==> src/rtl/spi_rx_deser.sv <==
// SPI receive deserializer: samples CS_L/SCLK/DATA on clk, shifts MSB-first frames and
// presents words on a valid/ready port. Define SPI_RX_SYNC_EN for a two-flop pin synchronizer.
module spi_rx_deser #(
  parameter int DATA_WIDTH = 16
) (
  input  logic                  clk,
  input  logic                  reset,
  input  logic                  spi_cs_l,
  input  logic                  spi_sclk,
  input  logic                  spi_data,
  output logic [DATA_WIDTH-1:0] rx_data,
  output logic                  rx_valid,
  input  logic                  rx_ready,
  output logic                  frame_err,
  output logic                  overrun,
  output logic [4:0]            bit_count
);

`ifdef SPI_RX_SYNC_EN
  localparam int L = 2;
`else
  localparam int L = 1;
`endif
  localparam logic [4:0] LAST_BIT = 5'(DATA_WIDTH - 1);

  typedef enum logic [1:0] {WAIT_IDLE, IDLE, SHIFT} state_t;

  logic [L-1:0]          cs_pipe_q, cs_pipe_d;
  logic [L-1:0]          sclk_pipe_q, sclk_pipe_d;
  logic [L-1:0]          data_pipe_q, data_pipe_d;
  logic [L-1:0]          prime_q, prime_d;
  logic                  sclk_prev_q, sclk_prev_d;
  state_t                state_q, state_d;
  logic [4:0]            bit_cnt_q, bit_cnt_d;
  logic [DATA_WIDTH-1:0] shift_q, shift_d;
  logic [DATA_WIDTH-1:0] rx_data_q, rx_data_d;
  logic                  rx_valid_q, rx_valid_d;
  logic                  frame_err_q, frame_err_d;
  logic                  overrun_q, overrun_d;

  logic                  cs_s, sclk_s, data_s, sclk_rise, primed;
  logic                  capture, complete;
  logic [DATA_WIDTH-1:0] word;

  assign cs_s      = cs_pipe_q[L-1];
  assign sclk_s    = sclk_pipe_q[L-1];
  assign data_s    = data_pipe_q[L-1];
  assign primed    = prime_q[L-1];
  assign sclk_rise = sclk_s & ~sclk_prev_q;
  assign word      = {shift_q[DATA_WIDTH-2:0], data_s};

  // Sample stage; prime tracks when the pipe holds real pin samples rather than reset values,
  // so a reset in the middle of a frame waits for a genuine CS_L high before resyncing.
  always_comb begin
`ifdef SPI_RX_SYNC_EN
    cs_pipe_d   = {cs_pipe_q[0], spi_cs_l};
    sclk_pipe_d = {sclk_pipe_q[0], spi_sclk};
    data_pipe_d = {data_pipe_q[0], spi_data};
    prime_d     = {prime_q[0], 1'b1};
`else
    cs_pipe_d   = spi_cs_l;
    sclk_pipe_d = spi_sclk;
    data_pipe_d = spi_data;
    prime_d     = 1'b1;
`endif
    sclk_prev_d = sclk_s;
  end

  always_comb begin
    state_d     = state_q;
    bit_cnt_d   = bit_cnt_q;
    shift_d     = shift_q;
    frame_err_d = 1'b0;
    capture     = 1'b0;
    complete    = 1'b0;
    case (state_q)
      WAIT_IDLE: if (primed && cs_s) state_d = IDLE;
      IDLE: begin
        bit_cnt_d = '0;
        if (!cs_s) begin
          state_d = SHIFT;
          capture = sclk_rise;
        end
      end
      SHIFT: begin
        if (cs_s) begin
          state_d     = IDLE;
          bit_cnt_d   = '0;
          shift_d     = '0;
          frame_err_d = (bit_cnt_q != '0);
        end else begin
          capture = sclk_rise;
        end
      end
      default: state_d = WAIT_IDLE;
    endcase
    if (capture) begin
      shift_d = word;
      if (bit_cnt_q == LAST_BIT) begin
        complete  = 1'b1;
        bit_cnt_d = '0;
      end else begin
        bit_cnt_d = bit_cnt_q + 5'd1;
      end
    end
  end

  // A completing word wins over acceptance; a full, unaccepted register drops the new word.
  always_comb begin
    rx_data_d  = rx_data_q;
    rx_valid_d = rx_valid_q;
    overrun_d  = 1'b0;
    if (complete) begin
      if (!rx_valid_q || rx_ready) begin
        rx_data_d  = word;
        rx_valid_d = 1'b1;
      end else begin
        overrun_d = 1'b1;
      end
    end else if (rx_valid_q && rx_ready) begin
      rx_valid_d = 1'b0;
    end
  end

  always_ff @(posedge clk) begin
    if (!reset) begin
      cs_pipe_q   <= '1;
      sclk_pipe_q <= '0;
      data_pipe_q <= '0;
      prime_q     <= '0;
      sclk_prev_q <= 1'b0;
      state_q     <= WAIT_IDLE;
      bit_cnt_q   <= '0;
      shift_q     <= '0;
      rx_data_q   <= '0;
      rx_valid_q  <= 1'b0;
      frame_err_q <= 1'b0;
      overrun_q   <= 1'b0;
    end else begin
      cs_pipe_q   <= cs_pipe_d;
      sclk_pipe_q <= sclk_pipe_d;
      data_pipe_q <= data_pipe_d;
      prime_q     <= prime_d;
      sclk_prev_q <= sclk_prev_d;
      state_q     <= state_d;
      bit_cnt_q   <= bit_cnt_d;
      shift_q     <= shift_d;
      rx_data_q   <= rx_data_d;
      rx_valid_q  <= rx_valid_d;
      frame_err_q <= frame_err_d;
      overrun_q   <= overrun_d;
    end
  end

  assign rx_data   = rx_data_q;
  assign rx_valid  = rx_valid_q;
  assign frame_err = frame_err_q;
  assign overrun   = overrun_q;
  assign bit_count = bit_cnt_q;

endmodule

==> config.mk <==
export PLATFORM = ihp-sg13g2
export DESIGN_NAME = spi_rx_deser
export DESIGN_NICKNAME = d
export VERILOG_FILES = /design/src/rtl/spi_rx_deser.sv
export SDC_FILE = /design/constraint.sdc
export NUM_CORES = 1
export LEC_CHECK = 0
export ABC_AREA = 1
export BUFFER_PORTS_ARGS = -buffer_cell sg13g2_buf_2
export CAP_MARGIN = 10
export CELL_PAD_IN_SITES_DETAIL_PLACEMENT = 0
export CELL_PAD_IN_SITES_GLOBAL_PLACEMENT = 1
export CORE_UTILIZATION = 42
export CTS_BUF_LIST = sg13g2_buf_8
export CTS_CLUSTER_SIZE = 7
export DETAILED_ROUTE_END_ITERATION = 12
export GPL_ROUTABILITY_DRIVEN = 0
export PLACE_DENSITY_LB_ADDON = 0.1
export SLEW_MARGIN = 5
export SYNTH_ARGS = -nofsm -noshare
export SYNTH_HDL_FRONTEND = slang
export SYNTH_SLANG_ARGS = --single-unit
==> constraint.sdc <==
create_clock -name clk -period 1.1 [get_ports clk]
set_input_delay 0.275 -clock clk [delete_from_list [all_inputs] [get_ports clk]]
set_output_delay 0.275 -clock clk [all_outputs]
set_load 0.005 [all_outputs]
==> summary.md <==
| Metric | Value |
|---|---|
| Most frequent cells in the layout | nand2_1 (48), inv_1 (46), tiehi (46) |
| CTS Buffer Depth | 2 |
| Status | finished clean |
| Slew margin rel. | between 90% and 100% |
| Final worst-path cycle share | 94.4% |
| Post-synthesis cell area | between 0.003 and 0.004 sq mm |
| Clock power share | 29.9% |
| Power share of the combinational group | roughly 2.6% |
| Fillers | between 500 and 600 |
| Yosys reg bits | 46 |
| Max-fanout violation count | 0 |
| Remaining DRCs | 0 |
| Post-synth top area share | a little under three fifths |
| Core area | between 0.009 and 0.01 sq mm |
| P_int | around 2.9 mW |
| Ranking of synthesized cells by area | dfrbpq_1 (57%), nand2_1 (11%), inv_1 (6.2%) |
| Hold WC Path Type | input pin to flop |
| Area leader, netlist | dfrbpq_1 |
| RSZ-0062 raised after global routing | true |
| Slowest cell on crit path | nand3_1 |
| Clock Skew | between 2 and 3 ps |
| Largest stage delay, worst path | between 150 and 200 ps |
| DR vias | ~1800 |
| Cell count after placement | roughly 360 |
| Layout area overhead | 30.0% |
| Critical Path RT | ~1100 ps |
| TritonRoute pass-1 iters | 4 |
| Final Hold Fails | 0 |
| Num Clock Sinks | 46 |
| Synth Instances | 255 |
| Fmax | between 900 and 1000 MHz |
| Iteration-0 DRC Markers | between 60 and 70 |
| First-pass GRT wire length | about 11000 um |
| CP Class | flop to flop |
| Max VDD drop | slightly above 9000 uV |
| Tap Count | 0 |
| Final core utilization | between 50% and 60% |
| P_sw | 467 uW |
| Layout Cell Area excl Fill | 0.00513 sq mm |
| GRT Overall Usage | around 5.4% |
| Tightest Pin Transition | 154 ps |
| Clock Tree Root | buf_8 |
| PortBufs | 29 |
| R2R setup slack | about 62 ps |
| Startpoint Class | flop |
| Final Slew Violations | 0 |
| Crit Path Max Fanout | 6 |
| Largest net degree at the start of global routing | 9 |
| Dpl ws | -38.9 ps |
| Commonest non-fill, non-tap cell in the layout | nand2_1 |
| PnR worst setup slack | approximately 60 ps |
| Sequential Power Share | about two thirds |
| Share of cells above drive strength 1 | between 20% and 30% |
| Syn. warnings | 1 |
| Die Wd | about 130 um |
| Critical path cell sequence | nand3_1 -> nor3_2 -> nand3_1 -> buf_4 -> nand2_2 -> nand2_1 -> nor2b_1 |
| Final nets | 377 |
| Critical path's top delay family | simple AND/OR/NAND/NOR gates |
| Reg clk slew, reported paths | ~30 ps |
| Fin crit period | about 1000 ps |
| Post-DP HPWL | around 5000 um |
| Syn Area/Cell | about 15 sq um |
| Drt wl/cell | 17.2 um |
| Leakage | ~270 nW |
| Final ANT Viol Nets | 0 |
| Sequential Area | approximately 0.0023 sq mm |
| Cell variety after synth | 23 |
| Switching Share | 13.8% |
| Setup violators final | 0 |
| Routed wire length | ~6400 um |
| Crit path buffers/inverters | 1 |
| Initial antenna violation count | 0 |
| GRT Residual Overflow | 0 |
| Htree depth | 3 |
| Vias/cell | about 4.8 |
| Cts bufs inserted | 9 |
| Worst EP arrival | about 1100 ps |
| Diode count | 0 |
| CP Capture Type | flop |
| Most frequent CP cell | nand3_1 |
| Multi-input logic area | ~0.0014 sq mm |
| DP Area | 0.00478 sq mm |
| # rows | 25 |
| Vias in the first global route | about 1800 |
| Full die area | approximately 0.017 sq mm |
| Worst skew pair latency | around 170 ps |
| IO Count | 30 |
| Final setup TNS | 0 ps |
| Max cap viols | 0 |
| PwrDens | 658 mW/mm^2 |
| Fin cells | 371 |
| CTS tree | built |
| Seq/Total Area, Yosys | roughly 57% |
| Starting Density | between 40% and 50% |
| Die Span Y | 132 um |
worst reg2reg max path, stage delays in order, from the launching register on:
cell and delay, ps:
dfrbpq_1 180, nand3_1 120, nor3_2 130, nand3_1 190, buf_4 150, nand2_2 30, nand2_1 50, nor2b_1 60
cell usage after synthesis:
library cell,n
nand2_1,62
dfrbpq_1,46
inv_1,45
a21oi_1,22
nand4_1,16
nor2b_1,16
buf_1,10
nand2_2,9
nand2b_1,4
nor2_1,4
nor3_1,4
nand3_1,3
buf_2,2
nor2b_2,2
xnor2_1,2
a22oi_1,1
buf_4,1
buf_8,1
nand3b_1,1
nor3_2,1
nor4_1,1
o21ai_1,1
tiehi,1
per-stage QoR:
step | total power, mW | hold slack (ps)
floorplan | 2.35 | 246
global placement | 2.38 | 252
detailed placement | 2.38 | 259
CTS | 3.40 | 246
global route | 3.49 | 239
finish | 3.38 | 253
kinds of logic (layout without fill, tap and decap cells):
kind of cell    Yosys count  count (layout)  share of synthesized area (%)
xor+xnor                  2               2                          0.736
flops                    46              46                           57.1
buf+inv                  59             130                           9.48
simple gates            123             123                           26.9
other cells               1              46                          0.184
compound gates           24              24                           5.56
routing by layer:
layer	part of all wire [%]	global-route usage, %	routed length [um]	vias to the layer above
Metal3	47	8.98	2990	15
Metal1	-	-	-	1012
Metal2	51	13.3	3260	742
Metal4	1.8	0	116	0
Metal5	0	0	0	-
layout make-up:
type                            instances  share of cell area [%]
Timing Repair Buffer                   74                    13.7
Sequential cell                        46                    44.0
Clock buffer                            9                    4.14
Multi-Input combinational cell        149                    26.7
Inverter                               45                    4.81
Clock inverter                          2                   0.212
Tie cell                               46                    6.51
flip-flops by register name, summed over array words and instances (netlist names):
register and cells:
prime_q 1, data_pipe_q 1, cs_pipe_q 1, rx_data 16, rx_valid 1, bit_count 5
shift_q 15, state_q 2, frame_err 1, sclk_prev_q 1, sclk_pipe_q 1, overrun 1
power groups by stage:
| stage | clock (mW) | sequential [mW] | combinational, mW |
|---|---|---|---|
| 2_1_floorplan | 0 | 2.30 | 0.0486 |
| 3_3_place_gp | 0 | 2.30 | 0.0814 |
| 3_5_place_dp | 0 | 2.30 | 0.0809 |
| 4_1_cts | 1.04 | 2.28 | 0.0828 |
| 5_1_grt | 1.11 | 2.28 | 0.103 |
| 6_report | 1.01 | 2.28 | 0.0887 |
repair_timing:
action                     in CTS  in global routing
setup buffers                   1                  4
setup endpoints to repair      26                 30
pin swaps                       2                  9
resized for setup               3                 20
hold buffers                    0                  0
path summary, 6_finish.rpt:
check	startpoint	endpoint	cells after the start
setup / recovery	bit_count[2]	rx_data[13]	7
setup reg to reg	bit_count[2]	rx_data[13]	7
hold reg to reg	shift_q[14]	shift_q[14]	2
hold / removal	spi_data	data_pipe_q	3
No activity file was read; power rests on OpenSTA's default activity.
